This run uses the ASAP7 PDK with modified .lib files. The gates' delay, capacitance and power values were changed, so the results differ from those of the original ASAP7. The other PDK files (.lef, .gds, wire RC) are unchanged.

### src/rtl/booth_wallace_pipe.sv
// Weights eight raw radix-4 Booth partial products, reduces them in a 3-stage carry-save tree plus CPA.
// Latency 3 cycles at one op/cycle; bubble-collapsing valid/ready so a stalled output only backs up full stages.
module booth_wallace_pipe #(
   parameter int W     = 32,
   parameter int N_PP  = 8,
   parameter int TAG_W = 4
) (
   input  logic                clk,
   input  logic                rst_n,
   input  logic                in_valid,
   output logic                in_ready,
   input  logic [W*N_PP-1:0]   pp_in,
   input  logic [TAG_W-1:0]    tag_in,
   output logic                out_valid,
   input  logic                out_ready,
   output logic [W-1:0]        prod_out,
   output logic [TAG_W-1:0]    tag_out
);

   function automatic logic [W-1:0] csa_s(input logic [W-1:0] a, input logic [W-1:0] b,
                                          input logic [W-1:0] c);
      return a ^ b ^ c;
   endfunction

   // Carry moves up one bit; the carry out of the MSB is dropped (mod 2^W).
   function automatic logic [W-1:0] csa_c(input logic [W-1:0] a, input logic [W-1:0] b,
                                          input logic [W-1:0] c);
      return ((a & b) | (a & c) | (b & c)) << 1;
   endfunction

   logic [W-1:0]     w_t [N_PP];

   logic             w_en1, w_en2, w_en3;
   logic             r_v1, r_v2, r_v3;

   logic [W-1:0]     w_l1_s0, w_l1_c0, w_l1_s1, w_l1_c1;
   logic [W-1:0]     w_l2_s0, w_l2_c0, w_l2_s1, w_l2_c1;
   logic [W-1:0]     r_s1_a, r_s1_b, r_s1_c, r_s1_d;
   logic [TAG_W-1:0] r_s1_tag;

   logic [W-1:0]     w_l3_s, w_l3_c, w_l4_s, w_l4_c;
   logic [W-1:0]     r_s2_sum, r_s2_car;
   logic [TAG_W-1:0] r_s2_tag;

   logic [W-1:0]     r_prod;
   logic [TAG_W-1:0] r_s3_tag;

   for (genvar gi = 0; gi < N_PP; gi++) begin : g_weight
      assign w_t[gi] = pp_in[W*gi +: W] << (2*gi);
   end

   // A stage may load whenever it is empty or the stage after it is moving.
   assign w_en3    = !r_v3 || out_ready;
   assign w_en2    = !r_v2 || w_en3;
   assign w_en1    = !r_v1 || w_en2;
   assign in_ready = w_en1;

   assign w_l1_s0 = csa_s(w_t[0], w_t[1], w_t[2]);
   assign w_l1_c0 = csa_c(w_t[0], w_t[1], w_t[2]);
   assign w_l1_s1 = csa_s(w_t[3], w_t[4], w_t[5]);
   assign w_l1_c1 = csa_c(w_t[3], w_t[4], w_t[5]);

   assign w_l2_s0 = csa_s(w_l1_s0, w_l1_c0, w_l1_s1);
   assign w_l2_c0 = csa_c(w_l1_s0, w_l1_c0, w_l1_s1);
   assign w_l2_s1 = csa_s(w_l1_c1, w_t[6], w_t[7]);
   assign w_l2_c1 = csa_c(w_l1_c1, w_t[6], w_t[7]);

   always_ff @(posedge clk or negedge rst_n) begin
      if (!rst_n) begin
         r_v1     <= 1'b0;
         r_s1_a   <= '0;
         r_s1_b   <= '0;
         r_s1_c   <= '0;
         r_s1_d   <= '0;
         r_s1_tag <= '0;
      end else if (w_en1) begin
         r_v1     <= in_valid;
         r_s1_a   <= w_l2_s0;
         r_s1_b   <= w_l2_c0;
         r_s1_c   <= w_l2_s1;
         r_s1_d   <= w_l2_c1;
         r_s1_tag <= tag_in;
      end
   end

   assign w_l3_s = csa_s(r_s1_a, r_s1_b, r_s1_c);
   assign w_l3_c = csa_c(r_s1_a, r_s1_b, r_s1_c);
   assign w_l4_s = csa_s(w_l3_s, w_l3_c, r_s1_d);
   assign w_l4_c = csa_c(w_l3_s, w_l3_c, r_s1_d);

   always_ff @(posedge clk or negedge rst_n) begin
      if (!rst_n) begin
         r_v2     <= 1'b0;
         r_s2_sum <= '0;
         r_s2_car <= '0;
         r_s2_tag <= '0;
      end else if (w_en2) begin
         r_v2     <= r_v1;
         r_s2_sum <= w_l4_s;
         r_s2_car <= w_l4_c;
         r_s2_tag <= r_s1_tag;
      end
   end

   always_ff @(posedge clk or negedge rst_n) begin
      if (!rst_n) begin
         r_v3     <= 1'b0;
         r_prod   <= '0;
         r_s3_tag <= '0;
      end else if (w_en3) begin
         r_v3     <= r_v2;
         r_prod   <= r_s2_sum + r_s2_car;
         r_s3_tag <= r_s2_tag;
      end
   end

   assign out_valid = r_v3;
   assign prod_out  = r_prod;
   assign tag_out   = r_s3_tag;

endmodule

### config.mk
export PLATFORM = asap7
export DESIGN_NAME = booth_wallace_pipe
export DESIGN_NICKNAME = d
export VERILOG_FILES = /design/src/rtl/booth_wallace_pipe.sv
export SDC_FILE = /design/constraint.sdc
export NUM_CORES = 1
export LEC_CHECK = 0
export ABC_AREA = 1
export BUFFER_PORTS_ARGS = -buffer_cell BUFx2_ASAP7_75t_R
export CAP_MARGIN = 5
export CORE_UTILIZATION = 25
export CORNER = WC
export DETAILED_ROUTE_END_ITERATION = 12
export GPL_TIMING_DRIVEN = 0
export RECOVER_POWER = 50
export REMOVE_ABC_BUFFERS = 1
export SLEW_MARGIN = 20
export SYNTH_ARGS = -nofsm -noshare
export SYNTH_HDL_FRONTEND = slang
export SYNTH_SLANG_ARGS = --single-unit
export WC_NLDM_LIB_FILES = /design/modified/asap7sc7p5t_AO_RVT_SS_nldm_211120.lib /design/modified/asap7sc7p5t_INVBUF_RVT_SS_nldm_220122.lib /design/modified/asap7sc7p5t_OA_RVT_SS_nldm_211120.lib /design/modified/asap7sc7p5t_SIMPLE_RVT_SS_nldm_211120.lib /design/modified/asap7sc7p5t_SEQ_RVT_SS_nldm_220123.lib
### constraint.sdc
# times in ps, capacitances in fF
create_clock -name clk -period 680 [get_ports clk]
set_clock_uncertainty 10 [all_clocks]
set_input_delay 68 -clock clk [delete_from_list [all_inputs] [get_ports clk]]
set_output_delay 68 -clock clk [all_outputs]
set_load 3 [all_outputs]
### asap7_excerpts/config.mk
# Excerpt of asap7/config.mk
# A value set with ?= is a default, which the design's own settings replace.
export DONT_USE_CELLS          = *x1p*_ASAP7* *xp*_ASAP7*
export DONT_USE_CELLS          += SDF* ICG*
export IO_PLACER_H             ?= M4
export IO_PLACER_V             ?= M5
export MIN_ROUTING_LAYER       ?= M2
export MIN_CLK_ROUTING_LAYER   ?= M4
export MAX_ROUTING_LAYER       ?= M7
### asap7_excerpts/tech.lef
# Excerpt of asap7/lef/asap7_tech_1x_201209.lef
LAYER M1
  TYPE ROUTING ;
  DIRECTION VERTICAL ;
  PITCH 0.036 ;
  WIDTH 0.018 ;
END M1
LAYER M2
  TYPE ROUTING ;
  DIRECTION HORIZONTAL ;
  WIDTH 0.018 ;
  PITCH 0.045 0.036 ;
END M2
LAYER M3
  TYPE ROUTING ;
  DIRECTION VERTICAL ;
  PITCH 0.036 ;
  WIDTH 0.018 ;
END M3
LAYER M4
  TYPE ROUTING ;
  DIRECTION HORIZONTAL ;
  PITCH 0.048 ;
  WIDTH 0.024 ;
END M4
LAYER M5
  TYPE ROUTING ;
  DIRECTION VERTICAL ;
  PITCH 0.048 ;
  WIDTH 0.024 ;
END M5
LAYER M6
  TYPE ROUTING ;
  DIRECTION HORIZONTAL ;
  PITCH 0.064 ;
  WIDTH 0.032 ;
END M6
LAYER M7
  TYPE ROUTING ;
  DIRECTION VERTICAL ;
  PITCH 0.064 ;
  WIDTH 0.032 ;
  TYPE ROUTING ;
  DIRECTION VERTICAL ;
END M7
# Excerpt of asap7/lef/asap7sc7p5t_28_R_1x_220121a.lef
SITE asap7sc7p5t
  CLASS CORE ;
  SIZE 0.054 BY 0.270 ;
END asap7sc7p5t
### asap7_excerpts/setRC.tcl
# Excerpt of asap7/setRC.tcl
# Resistance in kohm and capacitance in fF, per um of wire. Final timing uses extracted values instead.
set_layer_rc -layer M2 -resistance 4.62311E-02 -capacitance 1.84542E-01
set_layer_rc -layer M3 -resistance 3.63251E-02 -capacitance 1.53955E-01
set_layer_rc -layer M4 -resistance 2.03083E-02 -capacitance 1.89434E-01
set_layer_rc -layer M5 -resistance 1.93005E-02 -capacitance 1.71593E-01
set_layer_rc -layer M6 -resistance 1.18619E-02 -capacitance 1.76146E-01
set_layer_rc -layer M7 -resistance 1.25311E-02 -capacitance 1.47030E-01
set_wire_rc -signal -resistance 3.23151E-02 -capacitance 1.73323E-01
set_wire_rc -clock -resistance 5.13971E-02 -capacitance 1.44549E-01
### asap7_excerpts/modified/cells.lib
/* modified .lib: these are not the original PDK's values */
/* An excerpt, not the whole library; the values are the modified ones that the flow read. It holds,
   for a selection of cell families, the type with the most instances after synthesis of run 1. Some
   cells of the worst setup path after synthesis of run 1 are included. Some of that path's arcs
   have their delay table, with only the index points near the path's slews and loads. Of an arc's
   conditions, only those that set its delay on the path are kept. Further tables are examples, with
   their first few index points only. All files have the units and conditions of the first. Other
   cells, attributes and tables are omitted. */
/* /design/modified/asap7sc7p5t_AO_RVT_SS_nldm_211120.lib (modified) */
library (asap7sc7p5t_AO_RVT_SS_nldm_211120) {
  delay_model : table_lookup;
  capacitive_load_unit (1,ff);
  leakage_power_unit : "1pW";
  time_unit : "1ps";
  voltage_unit : "1V";
  nom_voltage : 0.63;
  lu_table_template (delay_template_7x7_x1) {
    variable_1 : input_net_transition;
    variable_2 : total_output_net_capacitance;
  }
  cell (AO21x1_ASAP7_75t_R) {
    area : 0.08748;
    leakage_power () {
      value : 2983.72;
    }
    pin (Y) {
      direction : output;
      function : "(A1 * A2) + (B)";
    }
    pin (A1) {
      direction : input;
      capacitance : 0.550521;
      rise_capacitance : 0.550521;
      fall_capacitance : 0.542554;
    }
    pin (A2) {
      direction : input;
      capacitance : 0.56523;
      rise_capacitance : 0.564975;
      fall_capacitance : 0.56523;
    }
    pin (B) {
      direction : input;
      capacitance : 0.566181;
      rise_capacitance : 0.562115;
      fall_capacitance : 0.566181;
    }
  }
  cell (AOI21x1_ASAP7_75t_R) {
    area : 0.11664;
    pin (Y) {
      direction : output;
      function : "(!A1 * !B) + (!A2 * !B)";
      timing () {
        related_pin : "B";
        timing_sense : negative_unate;
        timing_type : combinational;
        when : "(A1 * !A2)";
        cell_fall (delay_template_7x7_x1) {
          index_1 ("80, 160");
          index_2 ("0.72, 1.44, 2.88");
          values ( \
            "25.6717, 31.6538, 41.0507", \
            "35.2493, 43.5012, 56.391" \
          );
        }
      }
    }
    pin (A1) {
      direction : input;
      capacitance : 1.10151;
      rise_capacitance : 1.09227;
      fall_capacitance : 1.10151;
    }
    pin (A2) {
      direction : input;
      capacitance : 0.947327;
      rise_capacitance : 0.947327;
      fall_capacitance : 0.94492;
    }
    pin (B) {
      direction : input;
      capacitance : 1.14099;
      rise_capacitance : 1.14099;
      fall_capacitance : 1.13874;
    }
  }
}
/* /design/modified/asap7sc7p5t_INVBUF_RVT_SS_nldm_220122.lib (modified) */
library (asap7sc7p5t_INVBUF_RVT_SS_nldm_211120) {
  lu_table_template (delay_template_7x7_x1) {
    variable_1 : input_net_transition;
    variable_2 : total_output_net_capacitance;
  }
  cell (BUFx2_ASAP7_75t_R) {
    area : 0.0729;
    leakage_power () {
      value : 2640.26;
    }
    pin (Y) {
      direction : output;
      function : "A";
      timing () {
        related_pin : "A";
        timing_sense : positive_unate;
        timing_type : combinational;
        cell_rise (delay_template_7x7_x1) {
          index_1 ("10, 20, 40, 80");
          index_2 ("1.44, 2.88, 5.76");
          values ( \
            "34.4585, 41.4295, 53.9547", \
            "39.1651, 46.0732, 58.7403", \
            "48.0796, 55.0146, 67.6935", \
            "61.4305, 68.5608, 81.4058" \
          );
        }
      }
    }
    pin (A) {
      direction : input;
      capacitance : 0.410265;
      rise_capacitance : 0.410265;
      fall_capacitance : 0.410164;
    }
  }
  cell (INVx1_ASAP7_75t_R) {
    area : 0.04374;
    leakage_power () {
      value : 1032.45;
    }
    pin (Y) {
      direction : output;
      function : "!A";
    }
    pin (A) {
      direction : input;
      capacitance : 0.555615;
      rise_capacitance : 0.555615;
      fall_capacitance : 0.554988;
    }
  }
  cell (INVx2_ASAP7_75t_R) {
    area : 0.05832;
    pin (Y) {
      direction : output;
      function : "!A";
      timing () {
        related_pin : "A";
        timing_sense : negative_unate;
        timing_type : combinational;
        cell_fall (delay_template_7x7_x1) {
          index_1 ("20, 40, 80");
          index_2 ("1.44, 2.88");
          values ( \
            "18.6234, 24.69", \
            "25.1183, 33.5639", \
            "33.9079, 45.9094" \
          );
        }
      }
    }
    pin (A) {
      direction : input;
      capacitance : 1.06499;
      rise_capacitance : 1.06499;
      fall_capacitance : 1.06334;
    }
  }
}
/* /design/modified/asap7sc7p5t_OA_RVT_SS_nldm_211120.lib (modified) */
library (asap7sc7p5t_OA_RVT_SS_nldm_211120) {
  lu_table_template (delay_template_7x7_x1) {
    variable_1 : input_net_transition;
    variable_2 : total_output_net_capacitance;
  }
  cell (OAI21x1_ASAP7_75t_R) {
    area : 0.11664;
    leakage_power () {
      value : 3035.64;
    }
    pin (Y) {
      direction : output;
      function : "(!A1 * !A2) + (!B)";
      timing () {
        related_pin : "A2";
        timing_sense : negative_unate;
        timing_type : combinational;
        cell_fall (delay_template_7x7_x1) {
          index_1 ("20, 40");
          index_2 ("0.72, 1.44");
          values ( \
            "18.0538, 22.0825", \
            "22.8515, 27.5022" \
          );
        }
      }
    }
    pin (A1) {
      direction : input;
      capacitance : 1.01796;
      rise_capacitance : 1.01796;
      fall_capacitance : 1.0083;
    }
    pin (A2) {
      direction : input;
      capacitance : 0.865623;
      rise_capacitance : 0.865623;
      fall_capacitance : 0.863774;
    }
    pin (B) {
      direction : input;
      capacitance : 1.15588;
      rise_capacitance : 1.15497;
      fall_capacitance : 1.15588;
    }
  }
}
/* /design/modified/asap7sc7p5t_SIMPLE_RVT_SS_nldm_211120.lib (modified) */
library (asap7sc7p5t_SIMPLE_RVT_SS_nldm_211120) {
  lu_table_template (delay_template_7x7_x1) {
    variable_1 : input_net_transition;
    variable_2 : total_output_net_capacitance;
  }
  power_lut_template (power_template_7x7_x1) {
    variable_1 : input_transition_time;
    variable_2 : total_output_net_capacitance;
  }
  cell (AND3x1_ASAP7_75t_R) {
    area : 0.08748;
    leakage_power () {
      value : 1975.22;
    }
    pin (Y) {
      direction : output;
      function : "(A * B * C)";
      timing () {
        related_pin : "A";
        timing_sense : positive_unate;
        timing_type : combinational;
        cell_rise (delay_template_7x7_x1) {
          index_1 ("20, 40, 80, 160");
          index_2 ("0.72, 1.44");
          values ( \
            "52.758, 61.2692", \
            "61.2554, 69.7398", \
            "74.3184, 83.035", \
            "93.0994, 102.042" \
          );
        }
      }
    }
    pin (A) {
      direction : input;
      capacitance : 0.488315;
      rise_capacitance : 0.486871;
      fall_capacitance : 0.488315;
    }
    pin (B) {
      direction : input;
      capacitance : 0.454908;
      rise_capacitance : 0.454908;
      fall_capacitance : 0.446766;
    }
    pin (C) {
      direction : input;
      capacitance : 0.454205;
      rise_capacitance : 0.454205;
      fall_capacitance : 0.444489;
    }
  }
  cell (FAx1_ASAP7_75t_R) {
    area : 0.20412;
    leakage_power () {
      value : 5115.84;
    }
    pin (CON) {
      direction : output;
      function : "(!A * !B) + (!A * !CI) + (!B * !CI)";
      timing () {
        related_pin : "B";
        timing_sense : negative_unate;
        timing_type : combinational;
        when : "(!A * CI)";
        cell_rise (delay_template_7x7_x1) {
          index_1 ("20, 40, 80");
          index_2 ("1.44, 2.88, 5.76");
          values ( \
            "59.1921, 84.1929, 132.533", \
            "67.1017, 91.7528, 140.379", \
            "83.7234, 108.319, 156.696" \
          );
        }
      }
      internal_power () {
        related_pin : "CI";
        when : "(!A * B)";
        rise_power (power_template_7x7_x1) {
          index_1 ("5, 10, 20");
          index_2 ("0.72, 1.44, 2.88");
          values ( \
            "0.31494, 0.316061, 0.317537", \
            "0.31302, 0.314957, 0.316802", \
            "0.308143, 0.310556, 0.313496" \
          );
        }
      }
    }
    pin (SN) {
      direction : output;
      function : "(A * B * !CI) + (A * !B * CI) + (!A * B * CI) + (!A * !B * !CI)";
    }
    pin (A) {
      direction : input;
      capacitance : 1.74868;
      rise_capacitance : 1.74868;
      fall_capacitance : 1.74524;
    }
    pin (B) {
      direction : input;
      capacitance : 1.91336;
      rise_capacitance : 1.9123;
      fall_capacitance : 1.91336;
    }
    pin (CI) {
      direction : input;
      capacitance : 1.45194;
      rise_capacitance : 1.44716;
      fall_capacitance : 1.45194;
    }
  }
  cell (NAND2x1_ASAP7_75t_R) {
    area : 0.08748;
    leakage_power () {
      value : 1427.86;
    }
    pin (Y) {
      direction : output;
      function : "(!A) + (!B)";
    }
    pin (A) {
      direction : input;
      capacitance : 0.804662;
      rise_capacitance : 0.804662;
      fall_capacitance : 0.776405;
    }
    pin (B) {
      direction : input;
      capacitance : 0.804266;
      rise_capacitance : 0.804186;
      fall_capacitance : 0.804266;
    }
  }
  cell (NAND3x1_ASAP7_75t_R) {
    area : 0.16038;
    pin (Y) {
      direction : output;
      function : "(!A) + (!B) + (!C)";
      timing () {
        related_pin : "A";
        timing_sense : negative_unate;
        timing_type : combinational;
        cell_rise (delay_template_7x7_x1) {
          index_1 ("20, 40, 80");
          index_2 ("0.72, 1.44, 2.88");
          values ( \
            "24.3746, 30.5938, 42.8333", \
            "32.0926, 39.5325, 51.7801", \
            "42.7696, 52.871, 69.1401" \
          );
        }
      }
    }
    pin (A) {
      direction : input;
      capacitance : 1.04861;
      rise_capacitance : 1.04765;
      fall_capacitance : 1.04861;
    }
    pin (B) {
      direction : input;
      capacitance : 1.01887;
      rise_capacitance : 1.01887;
      fall_capacitance : 0.980716;
    }
    pin (C) {
      direction : input;
      capacitance : 0.973774;
      rise_capacitance : 0.973774;
      fall_capacitance : 0.928151;
    }
  }
  cell (NOR2x1_ASAP7_75t_R) {
    area : 0.08748;
    leakage_power () {
      value : 1731.24;
    }
    pin (Y) {
      direction : output;
      function : "(!A * !B)";
      timing () {
        related_pin : "A";
        timing_sense : negative_unate;
        timing_type : combinational;
        cell_rise (delay_template_7x7_x1) {
          index_1 ("5, 10");
          index_2 ("0.72, 1.44, 2.88");
          values ( \
            "16.7336, 22.3138, 33.3522", \
            "18.6922, 24.3137, 35.3975" \
          );
        }
      }
      internal_power () {
        related_pin : "B";
        rise_power (power_template_7x7_x1) {
          index_1 ("5, 10");
          index_2 ("0.72, 1.44, 2.88");
          values ( \
            "0.306198, 0.310654, 0.313101", \
            "0.297988, 0.303333, 0.307805" \
          );
        }
      }
    }
    pin (A) {
      direction : input;
      capacitance : 0.893195;
      rise_capacitance : 0.867437;
      fall_capacitance : 0.893195;
    }
    pin (B) {
      direction : input;
      capacitance : 0.907871;
      rise_capacitance : 0.907871;
      fall_capacitance : 0.906234;
    }
  }
  cell (OR3x1_ASAP7_75t_R) {
    area : 0.08748;
    leakage_power () {
      value : 2379.45;
    }
    pin (Y) {
      direction : output;
      function : "(A) + (B) + (C)";
      timing () {
        related_pin : "A";
        timing_sense : positive_unate;
        timing_type : combinational;
        cell_rise (delay_template_7x7_x1) {
          index_1 ("5, 10, 20");
          index_2 ("0.72, 1.44, 2.88");
          values ( \
            "27.7212, 34.7439, 48.201", \
            "30.2342, 37.2915, 50.812", \
            "35.246, 42.2659, 55.6327" \
          );
        }
      }
    }
    pin (A) {
      direction : input;
      capacitance : 0.455819;
      rise_capacitance : 0.455819;
      fall_capacitance : 0.455204;
    }
    pin (B) {
      direction : input;
      capacitance : 0.424049;
      rise_capacitance : 0.418576;
      fall_capacitance : 0.424049;
    }
    pin (C) {
      direction : input;
      capacitance : 0.424482;
      rise_capacitance : 0.417067;
      fall_capacitance : 0.424482;
    }
  }
  cell (TIEHIx1_ASAP7_75t_R) {
    area : 0.04374;
    leakage_power () {
      value : 2.68588;
    }
    pin (H) {
      direction : output;
      function : "1";
    }
  }
  cell (XOR2x2_ASAP7_75t_R) {
    area : 0.16038;
    leakage_power () {
      value : 4772.72;
    }
    pin (Y) {
      direction : output;
      function : "(A * !B) + (!A * B)";
      timing () {
        related_pin : "A";
        timing_sense : positive_unate;
        timing_type : combinational;
        when : "!B";
        cell_rise (delay_template_7x7_x1) {
          index_1 ("5, 10");
          index_2 ("1.44, 2.88");
          values ( \
            "52.8065, 62.5669", \
            "55.1349, 64.8745" \
          );
        }
      }
    }
    pin (A) {
      direction : input;
      capacitance : 0.771002;
      rise_capacitance : 0.712991;
      fall_capacitance : 0.771002;
    }
    pin (B) {
      direction : input;
      capacitance : 0.820052;
      rise_capacitance : 0.820052;
      fall_capacitance : 0.812768;
    }
  }
}
/* /design/modified/asap7sc7p5t_SEQ_RVT_SS_nldm_220123.lib (modified) */
library (asap7sc7p5t_SEQ_RVT_SS_nldm_220123) {
  lu_table_template (delay_template_7x7) {
    variable_1 : input_net_transition;
    variable_2 : total_output_net_capacitance;
  }
  power_lut_template (passive_power_template_7x1) {
    variable_1 : input_transition_time;
  }
  cell (DFFASRHQNx1_ASAP7_75t_R) {
    area : 0.37908;
    leakage_power () {
      value : 8649.48;
    }
    pin (QN) {
      direction : output;
      function : "IQN";
      timing () {
        related_pin : "CLK";
        timing_sense : non_unate;
        timing_type : rising_edge;
        cell_rise (delay_template_7x7) {
          index_1 ("5, 10");
          index_2 ("0.72, 1.44, 2.88");
          values ( \
            "72.3947, 80.2002, 93.1434", \
            "74.163, 81.9827, 94.9221" \
          );
        }
      }
    }
    pin (CLK) {
      direction : input;
      capacitance : 0.321147;
      rise_capacitance : 0.321147;
      fall_capacitance : 0.320713;
      internal_power () {
        when : "(!D * !RESETN * !SETN * !QN)";
        rise_power (passive_power_template_7x1) {
          index_1 ("5, 10");
          values ( \
            "0.248354, 0.246514" \
          );
        }
      }
    }
    pin (D) {
      direction : input;
      capacitance : 0.39058;
      rise_capacitance : 0.39058;
      fall_capacitance : 0.386053;
    }
    pin (RESETN) {
      direction : input;
      capacitance : 0.520979;
      rise_capacitance : 0.520979;
      fall_capacitance : 0.518789;
    }
    pin (SETN) {
      direction : input;
      capacitance : 0.759543;
      rise_capacitance : 0.759543;
      fall_capacitance : 0.759166;
    }
    ff (IQN,IQNN) {
      clear : "!SETN";
      clocked_on : "CLK";
      next_state : "!D";
      preset : "!RESETN";
    }
  }
}
(results with the modified .lib)
# Word level (Yosys, flattened, before mapping)
# Cells that the tools add are included.
op_classes:
  eq_ne: 0
  mul: 0
  div: 0
  n_bitwise: 42
  muxes: 0
  n_reduce_logical: 6
  magnitude_cmp: 0
  addsub: 1
  shift: 0
ops:
  columns: ["cell", "count"]
  rows:
  - ["31-bit bitwise AND", 18]
  - ["32-bit bitwise XOR", 12]
  - ["31-bit bitwise OR", 12]
  - ["32-bit adder", 1]
  - ["1-bit logical NOT", 3]
  - ["1-bit logical OR", 3]
word_totals:
  out_inout_bits: 38
  word_cells: 62
  latch_bits: 0
  ff_bits: 236
  n_memories: 0
  ramBits: 0
  inputBits: 264
  rom_bits: 0

# Logic depth before layout (Yosys ltp)
# Gate-level depths: netlist of run 1.
depth:
  word_depth: 6
  ltp_mapped: 12
  ltp_nobuf: 12

# Worst setup path before layout of run 1
# OpenSTA, ideal clock, no wires.
synth_path:
  kind: "reg-to-reg"
  start: "reg r_s2_car[7]"
  end: "reg r_prod[18] (netlist: prod_out[18])"
  arrival_time_ps: 520.8
  t_required_ps: 631.9
  n_path_buf: 1
  synth_period_minus_slack_ps: 568.9
  setup_ps: 38.1
  path_stages_with_launch: 11
  path_slack_ps: 111.1
  path_cell_list: "DFFASRHQNx1 > BUFx2 > INVx1 > FAx1 > AOI21x1 > OAI21x1 > INVx2 > NAND3x1 > AND3x1 > OAI21x1 > OAI21x1"
synth_between:
  elab_chain_cells: 1
synth_lines:
  columns: ["element", "line", "source"]
  rows:
  - ["start: declaration", "42", "logic [W-1:0] r_s2_sum, r_s2_car;"]
  - ["start signal: assignment", "100", "r_s2_car <= w_l4_c;"]
  - ["32-bit adder", "112", "r_prod <= r_s2_sum + r_s2_car;"]
  - ["end signal: assignment", "112", null]
  - ["end: declaration", "45", "logic [W-1:0] r_prod;"]
# Every way passes these cells.
# A chain may end at the register's enable or synchronous reset.

# Worst setup path in the final report of run 1
layout_path:
  start: "reg r_v2"
  end: "reg r_s1_a[10]"
layout_between:
  elab_chain_cells: 3
layout_lines:
  columns: ["element", "line", "source"]
  rows:
  - ["start: declaration", "34", "logic r_v1, r_v2, r_v3;"]
  - ["start signal: assignment", "98", "r_v2 <= r_v1;"]
  - ["1-bit logical NOT", "54", "assign w_en2 = !r_v2 || w_en3;"]
  - ["1-bit logical OR", "54", null]
  - ["1-bit logical OR", "55", "assign w_en1 = !r_v1 || w_en2;"]
  - ["end signal: assignment", "78", "r_s1_a <= w_l2_s0;"]
  - ["end: declaration", "38", "logic [W-1:0] r_s1_a, r_s1_b, r_s1_c, r_s1_d;"]
# Every way passes these cells.

# Use of the excerpt's cells after synthesis of run 1
synth_cell_usage:
  columns: ["cell", "count", "area_um2"]
  rows:
  - ["INVx1", 318, 13.909]
  - ["DFFASRHQNx1", 207, 78.470]
  - ["NOR2x1", 202, 17.671]
  - ["AO21x1", 199, 17.409]
  - ["FAx1", 131, 26.740]
  - ["NAND2x1", 82, 7.173]
  - ["OAI21x1", 74, 8.631]
  - ["AOI21x1", 51, 5.949]
  - ["BUFx2", 36, 2.624]
  - ["INVx2", 35, 2.041]
  - ["XOR2x2", 25, 4.010]
  - ["AND3x1", 8, 0.700]
  - ["OR3x1", 4, 0.350]
  - ["NAND3x1", 3, 0.481]
  - ["TIEHIx1", 1, 0.044]
  - ["types not in the excerpt (20)", 152, 20.077]
  - ["all cells", 1528, 206.278]

# Worst setup path after synthesis of run 1, arc by arc
# OpenSTA, ideal clock, no wires.
synth_path_start:
  kind: "reg-to-reg"
  launch_clock_arrival_ps: 0.0
synth_arcs:
  columns: ["cell", "arc", "edges", "in_slew_ps", "load_fF", "arc_delay_ps", "t_out_ps"]
  rows:
  - ["DFFASRHQNx1", "CLK to QN", "rise to rise", 0.0, 0.41, 67.3, 67.3]
  - ["BUFx2", "A to Y", "rise to rise", 23.9, 4.18, 53.5, 120.8]
  - ["INVx1", "A to Y", "rise to fall", 46.5, 2.42, 45.6, 166.4]
  - ["FAx1", "B to CON", "fall to rise", 50.2, 1.60, 74.0, 240.4]
  - ["AOI21x1", "B to Y", "rise to fall", 106.7, 1.40, 35.2, 275.7]
  - ["OAI21x1", "A2 to Y", "fall to rise", 38.6, 2.64, 43.5, 319.2]
  - ["INVx2", "A to Y", "rise to fall", 62.7, 2.69, 39.2, 358.4]
  - ["NAND3x1", "A to Y", "fall to rise", 41.2, 2.38, 48.0, 406.4]
  - ["AND3x1", "A to Y", "rise to rise", 69.1, 0.87, 72.5, 478.9]
  - ["OAI21x1", "A2 to Y", "rise to fall", 34.2, 1.16, 24.2, 503.0]
  - ["OAI21x1", "B to Y", "fall to rise", 35.9, 0.39, 17.8, 520.8]
synth_capture:
  arrival_time_ps: 520.8
  t_required_ps: 631.9
  path_slack_ps: 111.1

(results with the modified .lib)
==> flow_metrics.py, run 1 <==
metrics = {
    "detailed_routing": {
        "drt_first_pass_iters": 4,
        "routedWlPerCell_um": 1.94,
        "drt-total-wl_um": 4580,
        "viasPerCell": 5.85,
        "drt_iter0_markers": 289,
        "drc": 0,
        "vias": 13827,
        "ant_nets": 0,
    },
    "power": {
        "p_total_w": 0.00219,
        "vdd_drop_max_mv": 2.46,
        "p_switching_w": 0.000770,
        "clkPwrFrac": 0.140,
        "power.density_mw_per_mm2": 8360,
        "power_leakage_nw": 3800,
        "p_seq_frac": 0.255,
        "pwr-share-comb": 0.605,
        "p_int_w": 0.00142,
        "netSwitchingFraction": 0.352,
    },
    "critical_path": {
        "slowest_delay_ps": 103,
        "r2r_slack_ps": 28,
        "crit_path_max_fanout": 7,
        "slowest_stage": "DFFASRHQNx1",
        "worstRegToRegCells": 12,
        "worst_setup_path_end_kind": "flip-flop",
        "r2r-start": "r_v2",
        "cp_data_arrival_time_ps": 766,
        "cp_common_cell": "BUFx12f",
        "critPathKind": "reg -> reg",
        "critPathLaunchType": "flip-flop",
        "r2r-end": "r_s1_a[10]",
        "required_ps": 794,
        "crit_family": "buffers and inverters",
        "worst-path-buf-inv": 9,
        "crit_chain": "INVx3 -> BUFx12f -> AND3x4 -> INVx8 -> BUFx3 -> BUFx6f -> BUFx12f -> BUFx16f -> BUFx16f -> BUFx12f -> NOR2x2 -> AO21x1",
    },
    "timing": {
        "fmax_mhz": 1530,
        "worst_pin_slew_ps": 394,
        "timing.final.crit_share": 0.959,
        "setup_viol": 0,
        "drv_slew": 103,
        "max_slew_margin": -0.231,
        "hold_viol": 0,
        "rsz0062_at_grt": "no",
        "min_period_ps": 652,
    },
    "floorplanning": {
        "start_util": 0.251,
        "num_rows": 106,
        "die_h_um": 30.7,
        "io_pins": 302,
        "die_area_sq_um": 944,
        "die_x_um": 30.7,
        "core_area_sq_um": 821,
    },
    "status": {
        "status": "finished, violations left",
        "violations": "max-slew violations",
    },
    "final_layout": {
        "multiInputGateArea_sq_um": 109,
        "antenna_cells": 0,
        "layout.nets": 2481,
        "final_area_sq_um": 262,
        "nFillCells": 3846,
        "drive_gt1_frac": 0.294,
        "final_common_cell": "INVx1",
        "seqCellArea_sq_um": 78.5,
        "utilization": 0.319,
        "area_growth_pct": 27.0,
        "final_cell_mix": "INVx1, BUFx2, DFFASRHQNx1, TIEHIx1, AO21x1",
    },
    "global_routing": {
        "grt_pass1_vias": 14543,
        "grt-ovfl-total": 0,
        "track_usage": 0.0602,
        "grt_pass1_wl_um": 7310,
        "grt_max_degree": 53,
    },
    "cts": {
        "clock_latency_ps": 156,
        "path_clk_slew_ps": 26,
        "h-tree-depth": 1,
        "numCtsBuffers": 16,
        "cts.sinks": 207,
        "cts_buffer_depth": 3,
        "tritoncts": "built",
        "root_buffer": "BUFx8",
    },
    "placed_design": {
        "place.gp.congestion": 0.568,
        "numPortBuffers": 245,
        "place_area_sq_um": 245,
        "place_hpwl_um": 3650,
    },
    "yosys": {
        "syn_area_sq_um": 206,
        "ys_warn_count": 1,
        "ys_seq_area_frac": 0.380,
        "ys_seq_elements": 207,
        "postSynthAreaPerCell_sq_um": 0.135,
        "synth_ff_type": "DFFASRHQNx1",
        "synth_cell_types": 35,
        "ys_async_sr_fraction": 1.00,
        "syn_inst": 1528,
    },
    "worst_hold_path": {
        "hold_depth": 4,
        "holdPathEnd": "r_s1_c[24]",
        "hold_path_class": "in -> reg",
        "worstHoldStart": "pp_in[234]",
    },
    "flow_run": {
        "drv_cap": 0,
    },
}
## worst register-to-register path: stages (launching register included)
cell,delay (ps)
DFFASRHQNx1,103
INVx3,38
BUFx12f,44
AND3x4,88
INVx8,43
BUFx3,45
BUFx6f,35
BUFx12f,35
BUFx16f,44
BUFx16f,50
BUFx12f,42
NOR2x2,20
AO21x1,25
## routing by layer
metal	up-vias	GRT usage	wire [um]
M7	-	0	0
M6	0	0	0
M5	0	0.0163	214
M4	192	0.0155	351
M3	596	0.123	2240
M2	7806	0.138	1780
M1	5233	-	-
## cell type report
class                           instances  share of cell area
Multi-Input combinational cell        912               0.416
Sequential cell                       207               0.300
Timing Repair Buffer                  385               0.131
Inverter                              355              0.0628
Tie cell                              207              0.0346
Tap cell                              266              0.0296
Clock buffer                           23              0.0235
Clock inverter                          5             0.00161
Timing Repair inverter                  2            0.000668
## worst max-delay path by stage
stage	cells after the start	slack, ps	startpoint	end
CTS	14	-146	out_valid	in_ready
floorplan	7	-1770	out_valid	r_s2_car[7]
finish	12	28	r_v2	r_s1_a[10]
global placement	8	-2655	out_ready	r_s2_car[7]
global route	12	0.9	r_v2	r_s1_tag[0]
detailed placement	22	-516	out_ready	r_s1_c[26]
## synth_stat cells (3+ instances only)
library cell	n	area share
OAI22x1	7	0.0049
FAx1	131	0.13
NAND2x2	43	0.030
BUFx2	36	0.013
NOR3x1	5	0.0039
INVx1	318	0.067
AND2x2	6	0.0025
NOR2x2	29	0.020
DFFASRHQNx1	207	0.38
OAI21x1	74	0.042
AO32x1	8	0.0045
NOR2x1	202	0.086
BUFx3	11	0.0047
AO21x1	199	0.084
AOI21x1	51	0.029
XNOR2x2	7	0.0054
XOR2x2	25	0.019
BUFx4f	4	0.0023
OA21x2	18	0.0089
XOR2x1	3	0.0025
INVx2	35	0.0099
NAND3x1	3	0.0023
OR3x1	4	0.0017
NAND2x1	82	0.035
AND3x1	8	0.0034
## repair_timing
action	4_1_cts	5_1_grt
setup buffers	28	14
pin swaps	1	1
endpoints found under the setup margin	151	81
gates cloned	11	0
endpoints found under the hold margin	99	0
gates resized for setup	100	3
hold buffers	50	0
## stage by stage
step                      setup TNS [ps]  hold slack, ps  worst slack [ps]  std cells
after floorplan                  -233296            30.9             -1770       1681
after global placement           -387283            71.8             -2655       2192
after detailed placement          -41036            72.4              -516       2246
after CTS                          -5542           0.116              -146       2355
after global routing                   0           0.154             0.870       2362
final                                  0            8.85              27.9       2362
## power by group through the flow
stage                     sequential [W]  clock [W]  combinational, W
final                           0.000558   0.000307           0.00132
after global routing            0.000565   0.000323           0.00140
after CTS                       0.000559   0.000313           0.00134
after detailed placement        0.000563          0           0.00131
after global placement          0.000564          0           0.00132
after floorplan                 0.000552          0           0.00115
## sequential cells by signal, indices dropped and copies added (netlist names)
register / count
r_s2_car: 26
r_s2_sum: 32
r_v1: 1
prod_out: 32
tag_out: 4
r_s1_tag: 4
r_s1_d: 19
out_valid: 1
r_s1_a: 32
r_s1_b: 28
r_v2: 1
r_s1_c: 23
r_s2_tag: 4
## logic make-up after synthesis
kind of cell	Yosys count	share of synthesized area
flops	207	0.380
simple gates	384	0.186
xor+xnor	36	0.0283
fa+ha+maj	131	0.130
other cells	1	0.000212
compound gates	361	0.176
buf+inv	408	0.0992
(Power assumes the default switching activity.)
==> run 2, diff against run 1 <==
clock period = 609 ps   (was 680 ps; I/O delays follow)
(results with the modified .lib)
==> run 2 against run 1 <==
Combinational power rose by 14%; total power rose by 13%; global-route usage hardly changed; the run ends with max-slew violations, negative setup slack unresolved; setup slack worse by 61 ps; highest routed layer unchanged; clock power increased by 12%.
==> flow_metrics.py, run 2 (synthesis gave the netlist of run 1 again) <==
metrics = {
    "cts": {
        "clock_latency_ps": 158,
        "h-tree-depth": 1,
        "cts_buffer_depth": 3,
        "numCtsBuffers": 16,
        "tritoncts": "built",
        "root_buffer": "BUFx8",
        "path_clk_slew_ps": 26,
        "cts.sinks": 207,
    },
    "final_layout": {
        "final_common_cell": "BUFx2",
        "nFillCells": 3834,
        "antenna_cells": 0,
        "final_cell_mix": "BUFx2, INVx1, DFFASRHQNx1, TIEHIx1, AO21x1",
        "area_growth_pct": 30.7,
        "drive_gt1_frac": 0.315,
        "layout.nets": 2541,
    },
    "power": {
        "power.density_mw_per_mm2": 9190,
        "p_total_w": 0.00248,
        "power_leakage_nw": 4050,
        "vdd_drop_max_mv": 2.75,
    },
    "floorplanning": {
        "die_x_um": 30.7,
        "io_pins": 302,
        "core_area_sq_um": 821,
        "die_h_um": 30.7,
        "start_util": 0.251,
        "num_rows": 106,
        "die_area_sq_um": 944,
    },
    "timing": {
        "max_slew_margin": -0.220,
        "min_period_ps": 642,
        "timing.final.crit_share": 1.05,
        "setup_viol": 20,
        "worst_pin_slew_ps": 390,
        "drv_slew": 103,
        "rsz0062_at_grt": "yes",
        "fmax_mhz": 1560,
        "holdWs_ps": 9.34,
        "setup_ws_ps": -33.1,
        "hold_viol": 0,
    },
    "critical_path": {
        "slowest_delay_ps": 103,
        "crit_chain": "INVx3 -> BUFx12f -> AND3x4 -> BUFx12f -> INVx8 -> BUFx16f -> BUFx12f",
        "crit_path_max_fanout": 6,
        "cp_common_cell": "BUFx12f",
        "worst_setup_path_end_kind": "output port",
        "cp_data_arrival_time_ps": 571,
        "critPathKind": "reg -> out",
        "critPathLaunchType": "flip-flop",
        "slowest_stage": "DFFASRHQNx1",
        "required_ps": 538,
    },
    "detailed_routing": {
        "routedWlPerCell_um": 1.90,
        "vias": 14116,
        "ant_nets": 0,
        "drc": 0,
        "drt_iter0_markers": 271,
        "drt_first_pass_iters": 4,
        "drt-total-wl_um": 4610,
        "viasPerCell": 5.83,
    },
    "global_routing": {
        "grt_pass1_wl_um": 7380,
        "grt_pass1_vias": 14794,
        "grt_max_degree": 53,
        "track_usage": 0.0607,
        "grt-ovfl-total": 0,
    },
    "placed_design": {
        "numPortBuffers": 245,
        "place.gp.congestion": 0.568,
        "place_ws_ps": -580,
        "place_hpwl_um": 3650,
    },
    "status": {
        "status": "finished, violations left",
        "violations": "max-slew violations, negative setup slack",
    },
    "worst_hold_path": {
        "hold_path_class": "in -> reg",
    },
    "flow_run": {
        "drv_cap": 0,
    },
}
run 2: critical path: cells and delay by family, from the launching register on:
kind,cells,cell delay [ps]
buffers and inverters,6,223
and+or+nand+nor,1,78
DFF,1,103
run 2: power by group:
group | switching (W) | internal (W) | total [W]
sequential | 0.000102 | 0.000519 | 0.000622
combinational | 0.000661 | 0.000849 | 0.00151
clock | 0.000100 | 0.000242 | 0.000343
total | 0.000863 | 0.00161 | 0.00248
run 2: layer usage:
| metal | vias up | GRT usage | routed length (um) |
|---|---|---|---|
| M7 | - | 0 | 0 |
| M5 | 0 | 0.0157 | 203 |
| M1 | 5356 | - | - |
| M6 | 0 | 0 | 0 |
| M3 | 602 | 0.125 | 2270 |
| M2 | 7966 | 0.139 | 1780 |
| M4 | 192 | 0.0152 | 361 |
run 2: stage by stage:
| stage | utilization | cell area [sq um] | TNS (ps) | instances |
|---|---|---|---|---|
| 6_report | 0.328 | 270 | -316 | 2422 |
| 5_1_grt | 0.328 | 270 | -1983 | 2422 |
| 4_1_cts | 0.329 | 270 | -12236 | 2400 |
| 3_5_place_dp | 0.299 | 245 | -51325 | 2246 |
| 3_3_place_gp | 0.288 | 237 | -413730 | 2192 |
| 2_1_floorplan | - | 211 | -246922 | 1681 |
run 2: area by class of cell:
type / count / area (sq um) / share of cell area
inverter: 355 / 16.5 / 0.0612
sequential: 207 / 78.5 / 0.291
tie: 207 / 9.05 / 0.0336
clock inverter: 5 / 0.423 / 0.00157
tap: 266 / 7.76 / 0.0288
multi-input combinational: 912 / 109 / 0.405
timing repair buffer: 447 / 41.9 / 0.156
clock buffer: 23 / 6.15 / 0.0228
run 2: final timing paths:
| check | from | to | slack [ps] | cells after the start |
|---|---|---|---|---|
| setup / recovery | r_v2 | in_ready | -33 | 7 |
| hold / removal | pp_in[230] | r_s1_d[21] | 9 | 4 |
| setup reg to reg | r_v2 | r_s1_a[10] | -28 | 12 |
| hold reg to reg | prod_out[8] | prod_out[8] | 72 | 1 |
| max in group asynchronous | rst_n | r_s1_a[12] | 26 | 7 |
| min in group asynchronous | rst_n | r_s1_b[30] | 29 | 5 |
run 2: timing repair:
action,in CTS,in global routing
hold endpoints to repair,111,1
resized for setup,142,10
setup buffers,42,30
hold buffers,81,1
cloned,10,0
pin swaps,1,4
setup endpoints to repair,171,137
==> run 3, diff against run 2 <==
ABC_AREA = 0   (was 1)
(results with the modified .lib)
==> run 3 against run 2 <==
The flow still finishes with violations (max-slew violations, negative setup slack); sequential cell count unchanged; worst hold slack lost 4.7 ps; sequential power is 3.5% lower.
==> flow_metrics.py, run 3 <==
metrics = {
    "yosys": {
        "yosysMostFrequentCell": "INVx1",
        "ys_seq_elements": 207,
        "synth_cell_types": 49,
        "synth_ff_type": "DFFASRHQNx1",
        "postSynthAreaPerCell_sq_um": 0.145,
        "synth_comb_area_leader": "compound AO/OA/AOI/OAI gates",
        "ys_async_sr_fraction": 1.00,
        "netlist.area_leader.share": 0.400,
        "yosys.area_share.simple": 0.141,
        "syn_area_sq_um": 196,
        "ys_warn_count": 1,
        "synth.area.top_cells": "DFFASRHQNx1, FAx1, INVx1",
        "synthTopCellsByCount": "INVx1, DFFASRHQNx1, FAx1",
        "syn_inst": 1356,
        "synth-xor-area-share": 0.0672,
        "synth_largest_area_cell": "DFFASRHQNx1",
        "synth_fa_ha_area_frac": 0.144,
        "synth_compound_area_frac": 0.156,
        "ys_seq_area_frac": 0.400,
    },
    "cts": {
        "tritoncts": "built",
        "h-tree-depth": 1,
        "cts.sinks": 207,
        "path_clk_slew_ps": 24,
        "root_buffer": "BUFx8",
        "clock_latency_ps": 160,
        "cts_buffer_depth": 3,
        "numCtsBuffers": 17,
    },
    "power": {
        "power_leakage_nw": 3830,
        "vdd_drop_max_mv": 3.94,
        "pwr-share-comb": 0.614,
        "p_switching_w": 0.000708,
        "power.density_mw_per_mm2": 9950,
        "p_int_w": 0.00183,
        "p_seq_frac": 0.236,
        "clkPwrFrac": 0.150,
        "netSwitchingFraction": 0.278,
    },
    "detailed_routing": {
        "ant_nets": 0,
        "drt-total-wl_um": 4180,
        "vias": 13195,
        "drt_first_pass_iters": 4,
        "drc": 0,
        "viasPerCell": 5.81,
        "drt_iter0_markers": 237,
        "routedWlPerCell_um": 1.84,
        "dr_wl_m4_um": 312,
        "wl_m3_um": 2030,
        "routed.top_layer": "M5",
        "wirelength_m2_um": 1620,
    },
    "timing": {
        "timing.final.crit_share": 1.05,
        "setup_viol": 7,
        "setup_ws_ps": -32.0,
        "tns_ps": -175,
        "max_slew_margin": -0.205,
        "worst_pin_slew_ps": 386,
        "hold_viol": 0,
        "drv_slew": 155,
        "rsz0062_at_grt": "yes",
        "holdWs_ps": 4.67,
        "fmax_mhz": 1560,
        "min_period_ps": 641,
    },
    "placed_design": {
        "numPortBuffers": 245,
        "place_ws_ps": -214,
        "place_hpwl_um": 3300,
        "place.gp.congestion": 0.539,
        "place_area_sq_um": 233,
    },
    "worst_hold_path": {
        "hold_path_class": "in -> reg",
    },
    "final_layout": {
        "final_common_cell": "BUFx2",
        "area_growth_pct": 30.2,
        "drive_gt1_frac": 0.416,
        "layout.nets": 2396,
        "antenna_cells": 0,
        "final_cell_mix": "BUFx2, INVx1, DFFASRHQNx1, TIEHIx1, FAx1",
        "final_area_sq_um": 256,
    },
    "critical_path": {
        "cp_data_arrival_time_ps": 753,
        "r2r-end": "prod_out[22]",
        "crit_path_max_fanout": 4,
        "worst_setup_path_end_kind": "flip-flop",
        "critPathLaunchType": "flip-flop",
        "worstRegToRegCells": 9,
        "r2r-start": "r_s2_car[7]",
        "r2r_slack_ps": -32,
        "critPathKind": "reg -> reg",
        "critPathCapture": "prod_out[22]",
        "startpoint": "r_s2_car[7]",
        "required_ps": 721,
    },
    "global_routing": {
        "grt_pass1_vias": 13655,
        "grt_pass1_wl_um": 6730,
        "grt-ovfl-total": 0,
        "track_usage": 0.0569,
        "grt_max_degree": 56,
    },
    "flow_run": {
        "drv_cap": 0,
    },
    "floorplanning": {
        "num_rows": 103,
        "io_pins": 302,
        "start_util": 0.252,
        "die_x_um": 30.0,
        "die_h_um": 30.0,
        "core_area_sq_um": 778,
        "die_area_sq_um": 901,
    },
    "status": {
        "violations": "max-slew violations, negative setup slack",
        "status": "finished, violations left",
    },
}
run 3: cell count changes after synthesis, moves of 29 or more:
| cell | before | now |
|---|---|---|
| INVx1 | 318 | 262 |
| NAND2x2 | 43 | 1 |
| NOR2x1 | 202 | 40 |
| AND2x2 | 6 | 119 |
| OAI21x1 | 74 | 16 |
| AO21x1 | 199 | 94 |
| INVx2 | 35 | 0 |
| OA21x2 | 18 | 71 |
| NOR2x2 | 29 | 0 |
run 3: final cells by class:
| cell class | instances | area [sq um] |
|---|---|---|
| fillers | 3587 | 522 |
| multi-input cells | 811 | 99.8 |
| flip-flops and latches | 207 | 78.5 |
| repair buffers | 495 | 41.4 |
| inverters | 262 | 11.6 |
| tie cells | 207 | 9.05 |
| well taps | 258 | 7.52 |
| clock buffers | 27 | 7.17 |
| clock inverters | 3 | 0.437 |
run 3: logic make-up after synthesis:
family	count (synthesis)
adders and majority gates	142
buffers and inverters	337
xor gates and xnor gates	81
AOI/OAI and AO/OA	279
and+or+nand+nor	309
other	1
DFF	207
run 3: worst max-delay path, stage by stage, from the launching register on:
cell and delay, ps:
DFFASRHQNx1 106, INVx2 33, FAx1 58, OAI21x1 35, AO221x1 56, AND4x2 91
AOI221x1 57, OAI21x1 55, XOR2x1 68, AO21x2 34
run 3: how the worst min path moves through the flow:
stage | startpoint | end | slack, ps | depth (start not counted)
after floorplan | rst_n | out_valid | 24 | 0
after global placement | r_s1_a[3] | r_s1_a[3] | 72 | 1
after detailed placement | rst_n | r_s1_b[26] | 59 | 1
after CTS | pp_in[130] | r_s1_c[11] | 0.3 | 4
after global routing | pp_in[211] | r_s1_c[31] | 0.3 | 3
final | pp_in[100] | r_s1_c[11] | 5 | 4
run 3: what timing repair did:
action                                  CTS  global route
setup buffers                            85            28
hold buffers                             91             2
endpoints found under the setup margin  110            46
hold endpoints to repair                152             2
gates resized for setup                  17             8
pin swaps                                39            16
cloned                                    2             2
run 3: stage by stage:
stage          power [W]   util  instances
6_report         0.00254  0.328       2270
5_1_grt          0.00264  0.328       2270
4_1_cts          0.00254  0.327       2240
3_5_place_dp     0.00198  0.299       2041
3_3_place_gp     0.00200  0.288       1990
2_1_floorplan    0.00180      -       1487
run 3: power by group through the flow:
| stage | Combinational (W) | Sequential, W | Clock [W] |
|---|---|---|---|
| after floorplan | 0.00118 | 0.000622 | 0 |
| after global placement | 0.00136 | 0.000638 | 0 |
| after detailed placement | 0.00135 | 0.000637 | 0 |
| after CTS | 0.00154 | 0.000604 | 0.000389 |
| after global routing | 0.00163 | 0.000608 | 0.000399 |
| final | 0.00156 | 0.000600 | 0.000382 |
run 3: metal layers:
| layer | vias to the layer above | track usage |
|---|---|---|
| M7 | - | 0 |
| M6 | 0 | 0 |
| M5 | 0 | 0.0175 |
| M4 | 180 | 0.0144 |
| M3 | 571 | 0.116 |
| M2 | 7483 | 0.130 |
| M1 | 4961 | - |
